The PDK used here is ASAP7 with modified .lib files: the timing, capacitance and power values were changed, while the .lef, .gds and wire RC files are unchanged. All results below are for the modified .lib, and differ from what the original PDK gives.

===== config.mk =====
export PLATFORM = asap7
export DESIGN_NAME = sha256_msg_schedule
export DESIGN_NICKNAME = d
export VERILOG_FILES = /design/src/rtl/sha256_msg_schedule.sv
export SDC_FILE = /design/constraint.sdc
export NUM_CORES = 1
export LEC_CHECK = 0
export BC_NLDM_LIB_FILES = /design/modified/asap7sc7p5t_AO_RVT_FF_nldm_211120.lib /design/modified/asap7sc7p5t_INVBUF_RVT_FF_nldm_220122.lib /design/modified/asap7sc7p5t_OA_RVT_FF_nldm_211120.lib /design/modified/asap7sc7p5t_SIMPLE_RVT_FF_nldm_211120.lib /design/modified/asap7sc7p5t_SEQ_RVT_FF_nldm_220123.lib
export BUFFER_PORTS_ARGS = -buffer_cell BUFx2_ASAP7_75t_R
export CAP_MARGIN = 20
export CELL_PAD_IN_SITES_DETAIL_PLACEMENT = 0
export CELL_PAD_IN_SITES_GLOBAL_PLACEMENT = 1
export CORE_AREA = 1 1 46.6 35.4
export CORNER = BC
export DETAILED_ROUTE_END_ITERATION = 10
export DIE_AREA = 0 0 47.6 36.4
export PLACE_DENSITY = 0.58
export SLEW_MARGIN = 20
export SYNTH_ARGS = -nofsm -noshare
export SYNTH_HDL_FRONTEND = slang
export SYNTH_SLANG_ARGS = --single-unit

===== constraint.sdc =====
# times in ps, capacitances in fF
create_clock -name CLK -period 1175 [get_ports CLK]
set_input_delay 0 -clock CLK [delete_from_list [all_inputs] [get_ports CLK]]
set_output_delay 0 -clock CLK [all_outputs]
set_load 0.5 [all_outputs]

===== src/rtl/sha256_msg_schedule.sv =====
// SHA-256 message-schedule generator: takes 16 serial message words per block and
// streams W0..W63 out through a single-register valid/ready output slot.
module sha256_msg_schedule #(
    parameter int ROUNDS = 64,
    parameter int WORD_W = 32
) (
    input  logic              CLK,
    input  logic              RST,
    input  logic              blk_start,
    input  logic              in_valid,
    output logic              in_ready,
    input  logic [WORD_W-1:0] in_word,
    output logic              w_valid,
    input  logic              w_ready,
    output logic [WORD_W-1:0] w_word,
    output logic [5:0]        w_idx,
    output logic              busy,
    output logic              done
);

    typedef enum logic [1:0] {IDLE, LOAD, EXPAND, DRAIN} state_t;

    state_t             state_r;
    state_t             state_s;
    logic [6:0]         t_r;
    logic [WORD_W-1:0]  win_r [16];
    logic               w_valid_r;
    logic [WORD_W-1:0]  w_word_r;
    logic [5:0]         w_idx_r;
    logic               busy_r;
    logic               done_r;

    logic               slot_free_s;
    logic               load_s;
    logic               start_s;
    logic               finish_s;
    logic               in_ready_s;
    logic [WORD_W-1:0]  load_word_s;
    logic [WORD_W-1:0]  expand_word_s;

    function automatic logic [31:0] small_sigma0(input logic [31:0] x);
        return {x[6:0], x[31:7]} ^ {x[17:0], x[31:18]} ^ {3'b000, x[31:3]};
    endfunction

    function automatic logic [31:0] small_sigma1(input logic [31:0] x);
        return {x[16:0], x[31:17]} ^ {x[18:0], x[31:19]} ^ {10'b0000000000, x[31:10]};
    endfunction

    // win_r[15] is W[t-1] (newest), win_r[0] is W[t-16] (oldest)
    assign slot_free_s   = !w_valid_r || w_ready;
    assign expand_word_s = small_sigma1(win_r[14]) + win_r[9]
                         + small_sigma0(win_r[1]) + win_r[0];

    // Next-state, slot-load and handshake decode
    always_comb begin
        state_s     = state_r;
        load_s      = 1'b0;
        load_word_s = expand_word_s;
        in_ready_s  = 1'b0;
        start_s     = 1'b0;
        finish_s    = 1'b0;
        case (state_r)
            IDLE: begin
                // A start coinciding with the done pulse is deliberately dropped
                if (blk_start && !done_r) begin
                    start_s = 1'b1;
                    state_s = LOAD;
                end else begin
                    state_s = IDLE;
                end
            end
            LOAD: begin
                in_ready_s = slot_free_s;
                if (in_valid && slot_free_s) begin
                    load_s      = 1'b1;
                    load_word_s = in_word;
                    if (t_r == 7'd15) begin
                        state_s = EXPAND;
                    end else begin
                        state_s = LOAD;
                    end
                end else begin
                    state_s = LOAD;
                end
            end
            EXPAND: begin
                if (slot_free_s) begin
                    load_s = 1'b1;
                    if (t_r == 7'(ROUNDS - 1)) begin
                        state_s = DRAIN;
                    end else begin
                        state_s = EXPAND;
                    end
                end else begin
                    state_s = EXPAND;
                end
            end
            DRAIN: begin
                if (w_valid_r && w_ready) begin
                    finish_s = 1'b1;
                    state_s  = IDLE;
                end else begin
                    state_s = DRAIN;
                end
            end
            default: begin
                state_s = IDLE;
            end
        endcase
    end

    // FSM state, word counter and status flags
    always_ff @(posedge CLK or posedge RST) begin
        if (RST) begin
            state_r <= IDLE;
            t_r     <= 7'd0;
            busy_r  <= 1'b0;
            done_r  <= 1'b0;
        end else begin
            state_r <= state_s;
            done_r  <= finish_s;
            if (start_s) begin
                t_r <= 7'd0;
            end else if (load_s) begin
                t_r <= t_r + 7'd1;
            end else begin
                t_r <= t_r;
            end
            if (start_s) begin
                busy_r <= 1'b1;
            end else if (finish_s) begin
                busy_r <= 1'b0;
            end else begin
                busy_r <= busy_r;
            end
        end
    end

    // Output slot: load replaces contents, a bare handshake empties it
    always_ff @(posedge CLK or posedge RST) begin
        if (RST) begin
            w_valid_r <= 1'b0;
            w_word_r  <= '0;
            w_idx_r   <= 6'd0;
        end else if (load_s) begin
            w_valid_r <= 1'b1;
            w_word_r  <= load_word_s;
            w_idx_r   <= t_r[5:0];
        end else if (w_valid_r && w_ready) begin
            w_valid_r <= 1'b0;
        end else begin
            w_valid_r <= w_valid_r;
        end
    end

    // 16-word history window, cleared per block so nothing leaks between blocks
    always_ff @(posedge CLK or posedge RST) begin
        if (RST) begin
            for (int i = 0; i < 16; i++) begin
                win_r[i] <= '0;
            end
        end else if (start_s) begin
            for (int i = 0; i < 16; i++) begin
                win_r[i] <= '0;
            end
        end else if (load_s) begin
            for (int i = 0; i < 15; i++) begin
                win_r[i] <= win_r[i + 1];
            end
            win_r[15] <= load_word_s;
        end else begin
            for (int i = 0; i < 16; i++) begin
                win_r[i] <= win_r[i];
            end
        end
    end

    assign in_ready = in_ready_s;
    assign w_valid  = w_valid_r;
    assign w_word   = w_word_r;
    assign w_idx    = w_idx_r;
    assign busy     = busy_r;
    assign done     = done_r;

endmodule


===== asap7_excerpts/config.mk =====
# Some lines of asap7/config.mk
# A value set with ?= is a default, which the design's own settings replace.
export DONT_USE_CELLS          = *x1p*_ASAP7* *xp*_ASAP7*
export DONT_USE_CELLS          += SDF* ICG*
export PLACE_DENSITY ?= 0.60
export MIN_ROUTING_LAYER       ?= M2
export MIN_CLK_ROUTING_LAYER   ?= M4
export MAX_ROUTING_LAYER       ?= M7

===== asap7_excerpts/tech.lef =====
# Some lines of asap7/lef/asap7_tech_1x_201209.lef
LAYER M2
  TYPE ROUTING ;
  DIRECTION HORIZONTAL ;
  WIDTH 0.018 ;
  PITCH 0.045 0.036 ;
END M2
LAYER M3
  TYPE ROUTING ;
  DIRECTION VERTICAL ;
  PITCH 0.036 ;
  WIDTH 0.018 ;
END M3
LAYER M4
  TYPE ROUTING ;
  DIRECTION HORIZONTAL ;
  PITCH 0.048 ;
  WIDTH 0.024 ;
END M4
LAYER M5
  TYPE ROUTING ;
  DIRECTION VERTICAL ;
  PITCH 0.048 ;
  WIDTH 0.024 ;
END M5
LAYER M6
  TYPE ROUTING ;
  DIRECTION HORIZONTAL ;
  PITCH 0.064 ;
  WIDTH 0.032 ;
END M6
LAYER M7
  TYPE ROUTING ;
  DIRECTION VERTICAL ;
  PITCH 0.064 ;
  WIDTH 0.032 ;
  TYPE ROUTING ;
  DIRECTION VERTICAL ;
END M7
# Some lines of asap7/lef/asap7sc7p5t_28_R_1x_220121a.lef
SITE asap7sc7p5t
  CLASS CORE ;
  SIZE 0.054 BY 0.270 ;
END asap7sc7p5t

===== asap7_excerpts/setRC.tcl =====
# Some lines of asap7/setRC.tcl
# Resistance in kohm and capacitance in fF, per um of wire. Final timing uses extracted values instead.
set_layer_rc -layer M2 -resistance 4.62311E-02 -capacitance 1.84542E-01
set_layer_rc -layer M3 -resistance 3.63251E-02 -capacitance 1.53955E-01
set_layer_rc -layer M4 -resistance 2.03083E-02 -capacitance 1.89434E-01
set_layer_rc -layer M5 -resistance 1.93005E-02 -capacitance 1.71593E-01
set_layer_rc -layer M6 -resistance 1.18619E-02 -capacitance 1.76146E-01
set_layer_rc -layer M7 -resistance 1.25311E-02 -capacitance 1.47030E-01
set_wire_rc -signal -resistance 3.23151E-02 -capacitance 1.73323E-01
set_wire_rc -clock -resistance 5.13971E-02 -capacitance 1.44549E-01

===== asap7_excerpts/modified/cells.lib =====
/* modified .lib: these are not the original PDK's values */
/* Excerpt of the modified library that the flow read. Cells: for some kinds of gate, the type with
   the most total area after synthesis. Some cells of the worst setup path after synthesis are
   included. Delay tables are given for some arcs of that path, cut to the rows and columns near its
   slews and loads. Of an arc's conditions, only those that set its delay on the path are kept.
   Further tables are examples, with their first few index points only. Units and nominal
   conditions, the same in each file, are given once. Other cells, attributes and tables are
   omitted. */
/* /design/modified/asap7sc7p5t_AO_RVT_FF_nldm_211120.lib (modified) */
library (asap7sc7p5t_AO_RVT_FF_nldm_211120) {
  delay_model : table_lookup;
  capacitive_load_unit (1,ff);
  leakage_power_unit : "1pW";
  time_unit : "1ps";
  voltage_unit : "1V";
  nom_voltage : 0.77;
  lu_table_template (delay_template_7x7_x1) {
    variable_1 : input_net_transition;
    variable_2 : total_output_net_capacitance;
  }
  cell (AO21x1_ASAP7_75t_R) {
    area : 0.08748;
    leakage_power () {
      value : 232.923;
    }
    pin (Y) {
      direction : output;
      function : "(A1 * A2) + (B)";
      max_capacitance : 46.08;
    }
    pin (A1) {
      direction : input;
      capacitance : 0.471206;
    }
    pin (A2) {
      direction : input;
      capacitance : 0.481971;
    }
    pin (B) {
      direction : input;
      capacitance : 0.482192;
    }
  }
  cell (AO221x1_ASAP7_75t_R) {
    area : 0.1458;
    pin (Y) {
      direction : output;
      function : "(A1 * A2) + (B1 * B2) + (C)";
      max_capacitance : 46.08;
      timing () {
        related_pin : "B2";
        timing_sense : positive_unate;
        timing_type : combinational;
        when : "(A1 * !A2 * B1 * !C)";
        cell_fall (delay_template_7x7_x1) {
          index_1 ("5, 10, 20, 40");
          index_2 ("0.72, 1.44, 2.88");
          values ( \
            "33.6993, 38.1209, 45.4391", \
            "35.7805, 40.2074, 47.5365", \
            "40.8447, 45.2477, 52.551", \
            "49.1793, 53.6492, 61.0923" \
          );
        }
      }
    }
    pin (A1) {
      direction : input;
      capacitance : 0.398542;
    }
    pin (A2) {
      direction : input;
      capacitance : 0.372561;
    }
    pin (B1) {
      direction : input;
      capacitance : 0.433531;
    }
    pin (B2) {
      direction : input;
      capacitance : 0.408565;
    }
    pin (C) {
      direction : input;
      capacitance : 0.406153;
    }
  }
}
/* /design/modified/asap7sc7p5t_INVBUF_RVT_FF_nldm_220122.lib (modified) */
library (asap7sc7p5t_INVBUF_RVT_FF_nldm_211120) {
  lu_table_template (delay_template_7x7_x1) {
    variable_1 : input_net_transition;
    variable_2 : total_output_net_capacitance;
  }
  cell (BUFx2_ASAP7_75t_R) {
    area : 0.0729;
    leakage_power () {
      value : 203.53;
    }
    pin (Y) {
      direction : output;
      function : "A";
      max_capacitance : 92.16;
    }
    pin (A) {
      direction : input;
      capacitance : 0.571272;
    }
  }
  cell (BUFx3_ASAP7_75t_R) {
    area : 0.08748;
    pin (Y) {
      direction : output;
      function : "A";
      max_capacitance : 92.16;
      timing () {
        related_pin : "A";
        timing_sense : positive_unate;
        timing_type : combinational;
        cell_rise (delay_template_7x7_x1) {
          index_1 ("10, 20");
          index_2 ("1.44, 2.88, 5.76");
          values ( \
            "16.2785, 18.3242, 21.9039", \
            "19.6236, 21.6938, 25.2891" \
          );
        }
      }
    }
    pin (A) {
      direction : input;
      capacitance : 0.686578;
    }
  }
  cell (INVx1_ASAP7_75t_R) {
    area : 0.04374;
    leakage_power () {
      value : 57.7307;
    }
    pin (Y) {
      direction : output;
      function : "!A";
      max_capacitance : 46.08;
      timing () {
        related_pin : "A";
        timing_sense : negative_unate;
        timing_type : combinational;
        cell_rise (delay_template_7x7_x1) {
          index_1 ("20, 40, 80");
          index_2 ("0.72, 1.44, 2.88");
          values ( \
            "13.1164, 17.4474, 24.2722", \
            "17.4897, 23.2332, 32.3755", \
            "23.5075, 31.3932, 43.5801" \
          );
        }
      }
    }
    pin (A) {
      direction : input;
      capacitance : 0.64953;
    }
  }
}
/* /design/modified/asap7sc7p5t_OA_RVT_FF_nldm_211120.lib (modified) */
library (asap7sc7p5t_OA_RVT_FF_nldm_211120) {
  lu_table_template (delay_template_7x7_x1) {
    variable_1 : input_net_transition;
    variable_2 : total_output_net_capacitance;
  }
  power_lut_template (power_template_7x7_x1) {
    variable_1 : input_transition_time;
    variable_2 : total_output_net_capacitance;
  }
  cell (OA211x2_ASAP7_75t_R) {
    area : 0.11664;
    pin (Y) {
      direction : output;
      function : "(A1 * B * C) + (A2 * B * C)";
      max_capacitance : 92.16;
      timing () {
        related_pin : "A2";
        timing_sense : positive_unate;
        timing_type : combinational;
        cell_rise (delay_template_7x7_x1) {
          index_1 ("10, 20");
          index_2 ("1.44, 2.88");
          values ( \
            "33.7897, 38.5958", \
            "38.5481, 43.3217" \
          );
        }
      }
    }
    pin (A1) {
      direction : input;
      capacitance : 0.432933;
    }
    pin (A2) {
      direction : input;
      capacitance : 0.456335;
    }
    pin (B) {
      direction : input;
      capacitance : 0.349614;
    }
    pin (C) {
      direction : input;
      capacitance : 0.357809;
    }
  }
  cell (OAI21x1_ASAP7_75t_R) {
    area : 0.11664;
    leakage_power () {
      value : 250.914;
    }
    pin (Y) {
      direction : output;
      function : "(!A1 * !A2) + (!B)";
      max_capacitance : 46.08;
      internal_power () {
        related_pin : "B";
        when : "(!A1 * A2)";
        rise_power (power_template_7x7_x1) {
          index_1 ("5, 10, 20");
          index_2 ("0.72, 1.44, 2.88");
          values ( \
            "0.614213, 0.62609, 0.642608", \
            "0.599985, 0.607151, 0.622294", \
            "0.600155, 0.605593, 0.61126" \
          );
        }
      }
    }
    pin (A1) {
      direction : input;
      capacitance : 0.991368;
    }
    pin (A2) {
      direction : input;
      capacitance : 0.863136;
    }
    pin (B) {
      direction : input;
      capacitance : 1.10311;
    }
  }
}
/* /design/modified/asap7sc7p5t_SIMPLE_RVT_FF_nldm_211120.lib (modified) */
library (asap7sc7p5t_SIMPLE_RVT_FF_nldm_250407) {
  lu_table_template (delay_template_7x7) {
    variable_1 : input_net_transition;
    variable_2 : total_output_net_capacitance;
  }
  power_lut_template (power_template_7x7) {
    variable_1 : input_transition_time;
    variable_2 : total_output_net_capacitance;
  }
  cell (AND2x2_ASAP7_75t_R) {
    area : 0.08748;
    cell_leakage_power : 137.084;
    leakage_power () {
      value : 137.084;
    }
    pin (Y) {
      direction : output;
      function : "(A * B)";
      max_capacitance : 92.16;
      timing () {
        related_pin : "A";
        timing_sense : positive_unate;
        timing_type : combinational;
        cell_rise (delay_template_7x7) {
          index_1 ("5, 10");
          index_2 ("1.44, 2.88, 5.76");
          values ( \
            "15.2462, 17.8568, 22.3601", \
            "16.2638, 18.8719, 23.3693" \
          );
        }
      }
    }
    pin (A) {
      direction : input;
      capacitance : 0.463732;
    }
    pin (B) {
      direction : input;
      capacitance : 0.473149;
    }
  }
  cell (FAx1_ASAP7_75t_R) {
    area : 0.20412;
    cell_leakage_power : 322.855;
    leakage_power () {
      value : 322.855;
    }
    pin (CON) {
      direction : output;
      function : "(!A * !B) + (!A * !CI) + (!B * !CI)";
      max_capacitance : 46.08;
      timing () {
        related_pin : "CI";
        timing_sense : negative_unate;
        timing_type : combinational;
        when : "(A * !B)";
        cell_fall (delay_template_7x7) {
          index_1 ("10, 20, 40");
          index_2 ("0.72, 1.44, 2.88, 5.76");
          values ( \
            "21.6432, 26.9743, 37.3752, 57.8747", \
            "26.7006, 32.2003, 42.6295, 63.1975", \
            "33.5068, 40.7565, 53.015, 73.9155" \
          );
        }
      }
    }
    pin (SN) {
      direction : output;
      function : "(A * B * !CI) + (A * !B * CI) + (!A * B * CI) + (!A * !B * !CI)";
      max_capacitance : 46.08;
    }
    pin (A) {
      direction : input;
      capacitance : 1.55289;
    }
    pin (B) {
      direction : input;
      capacitance : 1.7039;
    }
    pin (CI) {
      direction : input;
      capacitance : 1.25498;
    }
  }
  cell (NAND2x1_ASAP7_75t_R) {
    area : 0.08748;
    cell_leakage_power : 156.999;
    leakage_power () {
      value : 156.999;
    }
    pin (Y) {
      direction : output;
      function : "(!A) + (!B)";
      max_capacitance : 46.08;
    }
    pin (A) {
      direction : input;
      capacitance : 0.830815;
    }
    pin (B) {
      direction : input;
      capacitance : 0.832023;
    }
  }
  cell (NAND3x1_ASAP7_75t_R) {
    area : 0.16038;
    pin (Y) {
      direction : output;
      function : "(!A) + (!B) + (!C)";
      max_capacitance : 46.08;
      timing () {
        related_pin : "B";
        timing_sense : negative_unate;
        timing_type : combinational;
        cell_rise (delay_template_7x7) {
          index_1 ("80, 160, 320");
          index_2 ("0.72, 1.44, 2.88");
          values ( \
            "33.5543, 38.4899, 47.2882", \
            "47.6829, 54.1039, 65.3671", \
            "70.622, 78.846, 93.5493" \
          );
        }
      }
    }
    pin (A) {
      direction : input;
      capacitance : 1.09392;
    }
    pin (B) {
      direction : input;
      capacitance : 1.06411;
    }
    pin (C) {
      direction : input;
      capacitance : 1.02673;
    }
  }
  cell (NOR2x1_ASAP7_75t_R) {
    area : 0.08748;
    cell_leakage_power : 124.774;
    leakage_power () {
      value : 124.774;
    }
    pin (Y) {
      direction : output;
      function : "(!A * !B)";
      max_capacitance : 46.08;
      timing () {
        related_pin : "A";
        timing_sense : negative_unate;
        timing_type : combinational;
        cell_rise (delay_template_7x7) {
          index_1 ("5, 10, 20");
          index_2 ("0.72, 1.44, 2.88");
          values ( \
            "6.86443, 8.7756, 12.5136", \
            "8.09743, 10.0696, 13.8263", \
            "9.68593, 12.0373, 16.2116" \
          );
        }
      }
    }
    pin (A) {
      direction : input;
      capacitance : 0.860658;
    }
    pin (B) {
      direction : input;
      capacitance : 0.87231;
    }
  }
  cell (OR3x1_ASAP7_75t_R) {
    area : 0.08748;
    cell_leakage_power : 174.008;
    leakage_power () {
      value : 174.008;
    }
    pin (Y) {
      direction : output;
      function : "(A) + (B) + (C)";
      max_capacitance : 46.08;
      timing () {
        related_pin : "A";
        timing_sense : positive_unate;
        timing_type : combinational;
        cell_rise (delay_template_7x7) {
          index_1 ("5, 10, 20");
          index_2 ("0.72, 1.44, 2.88");
          values ( \
            "10.385, 12.5487, 16.6044", \
            "11.8479, 14.0144, 18.0779", \
            "13.8461, 16.0439, 20.163" \
          );
        }
      }
      internal_power () {
        related_pin : "C";
        rise_power (power_template_7x7) {
          index_1 ("5, 10, 20");
          index_2 ("0.72, 1.44");
          values ( \
            "0.265143, 0.27382", \
            "0.258542, 0.265442", \
            "0.252351, 0.25852" \
          );
        }
      }
    }
    pin (A) {
      direction : input;
      capacitance : 0.562178;
    }
    pin (B) {
      direction : input;
      capacitance : 0.527341;
    }
    pin (C) {
      direction : input;
      capacitance : 0.55579;
    }
  }
  cell (TIEHIx1_ASAP7_75t_R) {
    area : 0.04374;
    cell_leakage_power : 2.38697;
    leakage_power () {
      value : 2.38697;
    }
    pin (H) {
      direction : output;
      function : "1";
    }
  }
  cell (XNOR2x2_ASAP7_75t_R) {
    area : 0.16038;
    cell_leakage_power : 220.742;
    leakage_power () {
      value : 220.742;
    }
    pin (Y) {
      direction : output;
      function : "(A * B) + (!A * !B)";
      max_capacitance : 92.16;
    }
    pin (A) {
      direction : input;
      capacitance : 0.876614;
    }
    pin (B) {
      direction : input;
      capacitance : 0.821615;
    }
  }
  cell (XOR2x2_ASAP7_75t_R) {
    area : 0.16038;
    pin (Y) {
      direction : output;
      function : "(A * !B) + (!A * B)";
      max_capacitance : 92.16;
      timing () {
        related_pin : "B";
        timing_sense : non_unate;
        timing_type : combinational;
        cell_rise (delay_template_7x7) {
          index_1 ("10, 20, 40");
          index_2 ("1.44, 2.88");
          values ( \
            "44.944, 49.5915", \
            "50.1836, 54.827", \
            "58.0225, 62.6453" \
          );
        }
      }
    }
    pin (A) {
      direction : input;
      capacitance : 0.806619;
    }
    pin (B) {
      direction : input;
      capacitance : 0.876209;
    }
  }
}
/* /design/modified/asap7sc7p5t_SEQ_RVT_FF_nldm_220123.lib (modified) */
library (asap7sc7p5t_SEQ_RVT_FF_nldm_220123) {
  lu_table_template (delay_template_7x7) {
    variable_1 : input_net_transition;
    variable_2 : total_output_net_capacitance;
  }
  power_lut_template (passive_power_template_7x1) {
    variable_1 : input_transition_time;
  }
  cell (DFFASRHQNx1_ASAP7_75t_R) {
    area : 0.37908;
    leakage_power () {
      value : 299.353;
    }
    pin (QN) {
      direction : output;
      function : "IQN";
      max_capacitance : 46.08;
      timing () {
        related_pin : "CLK";
        timing_sense : non_unate;
        timing_type : rising_edge;
        cell_rise (delay_template_7x7) {
          index_1 ("5, 10");
          index_2 ("2.88, 5.76, 11.52");
          values ( \
            "57.4187, 69.4194, 89.8335", \
            "59.3134, 71.3117, 91.7717" \
          );
        }
      }
    }
    pin (CLK) {
      direction : input;
      capacitance : 0.387427;
      internal_power () {
        when : "(!D * !RESETN * !SETN * !QN)";
        rise_power (passive_power_template_7x1) {
          index_1 ("5, 10, 20");
          values ( \
            "0.26091, 0.257135, 0.253478" \
          );
        }
      }
    }
    pin (D) {
      direction : input;
      capacitance : 0.48004;
    }
    pin (RESETN) {
      direction : input;
      capacitance : 0.61824;
    }
    pin (SETN) {
      direction : input;
      capacitance : 0.896634;
    }
    ff (IQN,IQNN) {
      clear : "!SETN";
      clocked_on : "CLK";
      next_state : "!D";
      preset : "!RESETN";
    }
  }
}

Results with the modified .lib:
# --- Word level (Yosys, flattened, before mapping) ---
# Index checks and enable logic that the tools add are counted.
totals:
  register_bits: 562
  in_bits: 37
  output_inout_bits: 42
classes:
  addsub: 4
  eq_ne: 5
  n_mux: 25
  bitwise: 4
  reduce_logical: 10
ops:
  columns: ["operator", "n"]
  rows:
  - ["$mux 512", 2]
  - ["$add 32x32->32", 3]
  - ["$mux 32", 2]
  - ["$xor 32x32->32", 2]
  - ["$xor 32x22->32", 1]
  - ["$xor 32x29->32", 1]
  - ["$mux 7", 2]
  - ["$mux 1", 13]
  - ["$mux 2", 4]
  - ["$pmux 2 s4", 1]
  - ["$add 7x1->7 const B", 1]
  - ["$eq 7x4->1 const B", 1]
  - ["$eq 7x6->1 const B", 1]
  - ["$reduce_bool 2->1", 3]
  - ["$eq 2x2->1 const B", 2]
  - ["$logic_and 1x1->1", 3]
  - ["$eq 2x1->1 const B", 1]
  - ["$logic_not 1->1", 2]
  - ["$logic_not 2->1", 1]
  - ["$pmux 1 s2", 1]
  - ["$logic_or 1x1->1", 1]

# --- Longest topological paths before layout ---
depth:
  depth_word: 9
  ltp_mapped: 18

# --- Worst setup path after synthesis ---
# OpenSTA, ideal clock, no wires.
synth_path:
  path_kind: "register -> register"
  start: "reg win_r[52] (netlist name)"
  end: "reg win_r[29] (netlist name)"
  arrival_ps: 785.2
  required_time_ps: 1156.9
  path_slack_ps: 371.7
  path_stages_with_launch: 19
  path_cell_list: "DFFASRHQNx1 > XNOR2x2 > XNOR2x2 > FAx1 > INVx1 > FAx1 > NAND3x1 > NOR2x1 > NOR2x1 > FAx1 > MAJx2 > MAJx2 > AO211x2 > AO221x1 > AO21x2 > AO221x1 > XOR2x2 > OA211x2 > BUFx3"
synth_between:
  elab_chain_len: 9
synth_lines:
  columns: ["element", "line_no", "text"]
  rows:
  - ["start: declaration", "26", "logic [WORD_W-1:0] win_r [16];"]
  - ["start signal: indexed assignment", "168", "win_r[i] <= win_r[i + 1];"]
  - ["start signal: indexed assignment", "173", "win_r[i] <= win_r[i];"]
  - ["$xor 32x32->32", "46", "return {x[16:0], x[31:17]} ^ {x[18:0], x[31:19]} ^ {10'b0000000000, x[31:10]};"]
  - ["$xor 32x22->32 (*)", "46", null]
  - ["$add 32x32->32 (*)", "51", "assign expand_word_s = small_sigma1(win_r[14]) + win_r[9]"]
  - ["$add 32x32->32 (*) (2 in series)", "52", "+ small_sigma0(win_r[1]) + win_r[0];"]
  - ["$mux 32", "74", "if (in_valid && slot_free_s) begin"]
  - ["$mux 32 (*)", "62", "case (state_r)"]
  - ["$mux 512 (*)", "166", "end else if (load_s) begin"]
  - ["$mux 512 (*)", "162", "end else if (start_s) begin"]
# Every way passes the cells marked *; elsewhere a longest branch is shown, timed or not. The select of a mux whose other input is x is not followed.
# A chain may end at the register's enable or synchronous reset.

# --- Worst setup path in the final report ---
# Same ends and word-level chain as after synthesis.

# --- The excerpt's cells in the synthesized netlist ---
synth_cell_usage:
  columns: ["lib_cell", "n", "area_um2"]
  rows:
  - ["DFFASRHQNx1", 562, 213.043]
  - ["OAI21x1", 488, 56.920]
  - ["OR3x1", 491, 42.953]
  - ["XNOR2x2", 115, 18.444]
  - ["BUFx2", 190, 13.851]
  - ["FAx1", 62, 12.655]
  - ["XOR2x2", 57, 9.142]
  - ["INVx1", 144, 6.299]
  - ["AO21x1", 49, 4.287]
  - ["AND2x2", 46, 4.024]
  - ["OA211x2", 34, 3.966]
  - ["NAND2x1", 35, 3.062]
  - ["NOR2x1", 32, 2.799]
  - ["AO221x1", 5, 0.729]
  - ["NAND3x1", 1, 0.160]
  - ["BUFx3", 1, 0.087]
  - ["TIEHIx1", 1, 0.044]
  - ["other types (22)", 217, 25.807]
  - ["all cells", 2530, 418.271]

# --- Worst setup path after synthesis, arc by arc ---
# OpenSTA, ideal clock, no wires.
synth_path_start:
  path_kind: "register -> register"
  launch_clk_at_ps: 0.0
synth_arcs:
  columns: ["lib_cell", "pins", "edge_in_out", "input_slew_ps", "load_fF", "cell_delay_ps"]
  rows:
  - ["DFFASRHQNx1", "CLK to QN", "rise to rise", 0.0, 4.12, 60.7]
  - ["XNOR2x2", "B to Y", "rise to rise", 42.8, 0.82, 48.4]
  - ["XNOR2x2", "B to Y", "rise to fall", 14.1, 1.25, 46.4]
  - ["FAx1", "CI to CON", "fall to rise", 15.5, 0.65, 28.2]
  - ["FAx1", "CON to SN", "rise to fall", 48.4, 0.65, 24.6]
  - ["INVx1", "A to Y", "fall to rise", 40.9, 1.70, 25.1]
  - ["FAx1", "B to SN", "rise to fall", 30.6, 3.41, 117.0]
  - ["NAND3x1", "B to Y", "fall to rise", 93.7, 0.87, 37.1]
  - ["NOR2x1", "B to Y", "rise to fall", 41.6, 1.84, 16.2]
  - ["NOR2x1", "A to Y", "fall to rise", 18.8, 1.25, 11.2]
  - ["FAx1", "CI to CON", "rise to fall", 12.5, 1.69, 30.1]
  - ["MAJx2", "C to Y", "fall to fall", 52.1, 0.82, 48.4]
  - ["MAJx2", "C to Y", "fall to fall", 15.6, 2.59, 42.1]
  - ["AO211x2", "A1 to Y", "fall to fall", 22.5, 1.35, 33.7]
  - ["AO221x1", "B2 to Y", "fall to fall", 13.2, 1.35, 41.3]
  - ["AO21x2", "A2 to Y", "fall to fall", 20.5, 2.03, 38.2]
  - ["AO221x1", "B2 to Y", "fall to fall", 16.6, 0.87, 40.1]
  - ["XOR2x2", "B to Y", "fall to rise", 16.5, 0.97, 46.8]
  - ["OA211x2", "A2 to Y", "rise to rise", 13.7, 0.69, 33.1]
  - ["BUFx3", "A to Y", "rise to rise", 14.6, 0.48, 16.4]
synth_path_end:
  arrival_ps: 785.2
  required_time_ps: 1156.9
  path_slack_ps: 371.7

Results with the modified .lib:
==> results.sh <==
export IMPL_status="finished, violations left"
export IMPL_failed_checks="slew limit"
export IMPL_r2r_start="win_r[52]$_DFFE_PP0P_"
export IMPL_place_congestion=0.558
export IMPL_globalRouteTotalUtil=0.0652
export IMPL_avgSynthCellArea_um2=0.165
export IMPL_tritoncts="done"
export IMPL_rrSetupSlack_ps=315
export IMPL_nets=3257
export IMPL_setup_violations=0
export IMPL_core_area_um2=1560
export IMPL_r2r_end="win_r[29]$_DFFE_PP0P_"
export IMPL_routed_wl_mm=9.61
export IMPL_maxCapViolations=0
export IMPL_rsz0062_at_grt="no"
export IMPL_pin_count=79
export IMPL_layout_cells_non_filler=3493
export IMPL_cp_max_fo=5
export IMPL_cts_root_buf="BUFx16f"
export IMPL_endpoint_kind="register"
export IMPL_grtUsagem4=0.0140
export IMPL_m3_usage=0.114
export IMPL_clk_path_buf_depth=3
export IMPL_dieWidth_um=47.6
export IMPL_busiest_layer="M2"
export IMPL_drtIter0Drc=882
export IMPL_die_area_um2=1730
export IMPL_final_core_util=0.303
export IMPL_rr_worst_depth=17
export IMPL_syn_area_um2=418
export IMPL_setup_tns_ps=0
export IMPL_num_vias=26600
export IMPL_insertion_delay_ps=91
export IMPL_cts_sinks=562
export IMPL_m3_length_mm=4.21
export IMPL_hp_class="input pin to asynchronous set/reset pin"
export IMPL_m4_length_um=684
export IMPL_layout_drive_gt1_share=0.201
export IMPL_port_buffers=78
export IMPL_tightest_slew_ps=432
export IMPL_finClkSkew_ps=12.7
export IMPL_startpoint_type="register"
export IMPL_num_rows=127
export IMPL_htreeDepth=1
export IMPL_die_y_um=36.4
export IMPL_worstSetupPathType="register to register"
export IMPL_yosysWarnings=1
export IMPL_setup_slack_ps=315
export IMPL_required_ps=1242
export IMPL_postSynth_asyncResetShare=1.00
export IMPL_seq_area_frac_synth=0.509
export IMPL_m2Wirelength_mm=4.59
export IMPL_overflow=0
export IMPL_wl_per_cell_um=2.75
export IMPL_finalCritPeriodShare=0.732
export IMPL_synth_cells=2530
export IMPL_crit_path_start="win_r[52]$_DFFE_PP0P_"
export IMPL_start_util=0.268
export IMPL_fmax_mhz=1160
export IMPL_synth_area_leader_cell="DFFASRHQNx1"
export IMPL_cp_endpoint="win_r[29]$_DFFE_PP0P_"
export IMPL_ys_ff_latch=562
export IMPL_synthToLayoutAreaGrowth_pct=12.9
export IMPL_grtUsagem2=0.187
export IMPL_firstDrtPassIters=4
export IMPL_grt_pass1_vias=22900
export IMPL_place_ws_ps=314
export IMPL_synth_top_area_frac=0.509
export IMPL_slew_viol_final=129
export IMPL_slew_headroom=-0.351
export IMPL_dp_cells=3319
export IMPL_dp_hpwl_mm=6.32
export IMPL_grt_max_degree=155
export IMPL_routed_via_density=7.62
export IMPL_insertedDiodeCount=0
export IMPL_synth_cell_type_count=39
export IMPL_fin_crit_ps=860
export IMPL_numCtsBuffers=27
export IMPL_path_clk_slew_ps=16
export IMPL_final_cell_mix="562 x DFFASRHQNx1, 562 x TIEHIx1, 491 x OR3x1"
export IMPL_drc=0
export IMPL_drtAntennaViolNets=0
export IMPL_synth_area_leaders="DFFASRHQNx1 51%, OAI21x1 14%, OR3x1 10%"
export IMPL_grt_first_pass_wirelength_mm=14.4
export IMPL_hold_viol=0
export IMPL_arrival_ps=927
export IMPL_synth_flop_cell="DFFASRHQNx1"
-- how the worst min path moves through the flow --
stage / depth (start not counted) / slack, ps / start / to
after floorplan: 2 / 12 / w_ready / w_valid$_DFFE_PP0P_
after global placement: 2 / 23 / w_ready / done$_DFF_PP0_
after detailed placement: 2 / 23 / w_ready / done$_DFF_PP0_
after CTS: 7 / 2 / in_word[0] / win_r[0]$_DFFE_PP0P_
after global routing: 6 / 8 / in_word[24] / win_r[24]$_DFFE_PP0P_
final: 7 / 8 / RST / win_r[297]$_DFFE_PP0P_
-- registers in the layout (all words and copies together), names as in the netlist --
name,flops
w_idx,6
t_r,7
w_valid,1
busy,1
win_r,512
w_word,32
done,1
state_r,2
-- layer usage --
| metal | vias up | part of all wire |
|---|---|---|
| M1 | 9233 | - |
| M2 | 16200 | 0.48 |
| M3 | 1083 | 0.44 |
| M4 | 96 | 0.071 |
| M5 | 2 | 0.012 |
| M6 | 0 | 0 |
| M7 | - | 0 |
-- worst max-delay path: stages, from the launching register on --
cell and delay (ps):
DFFASRHQNx1 69, XNOR2x2 50, XNOR2x2 47, FAx1 65, INVx1 29, FAx1 128
NAND3x1 45, NOR2x1 19, NOR2x1 12, FAx1 32, MAJx2 49, MAJx2 45
AO211x2 36, AO221x1 46, AO21x2 44, AO221x1 43, XOR2x2 48, OA211x2 33
-- Yosys cell counts, types with 7 or more instances --
cell	number
DFFASRHQNx1	562
OR3x1	491
OAI21x1	488
BUFx2	190
INVx1	144
XNOR2x2	115
FAx1	62
XOR2x2	57
AO21x1	49
AND2x2	46
OA21x2	46
NAND2x1	35
OA211x2	34
NOR2x1	32
AND3x1	27
MAJx2	24
AND4x1	23
OR2x2	23
AOI21x1	14
AOI22x1	12
AOI211x1	9
AO32x1	7
OA31x2	7
-- what timing repair did --
| item | 4_1_cts | 5_1_grt |
|---|---|---|
| setup buffers | 0 | 0 |
| setup endpoints to repair | 0 | 0 |
| hold buffers | 119 | 0 |
| hold endpoints to repair | 179 | 0 |
-- cell families after synthesis --
logic type,after synthesis,synth area share
and+or+nand+nor,689,0.146
AOI/OAI and AO/OA,683,0.192
DFF,562,0.509
buffers and inverters,335,0.0484
xor gates and xnor gates,174,0.0668
adders and majority gates,86,0.0378
other,1,0.000105
-- layout make-up --
type / instances / area, um2
fill: 6818 / 1090
sequential: 562 / 213
multi-input combinational: 1632 / 185
tie: 562 / 24.6
timing repair buffer: 229 / 19.6
clock buffer: 40 / 13.6
tap: 318 / 9.27
inverter: 144 / 6.37
clock inverter: 6 / 0.787
-- metrics by stage --
step / instance area [um2] / hold slack, ps
global placement: 447 / 23.0
floorplan: 443 / 11.5
detailed placement: 447 / 23.1
CTS: 470 / 1.65
finish: 472 / 7.99
global route: 472 / 8.22
Power is left out: the tool's default activity adds up to more than one toggle a clock period on the data nets, which glitch-free logic cannot reach.
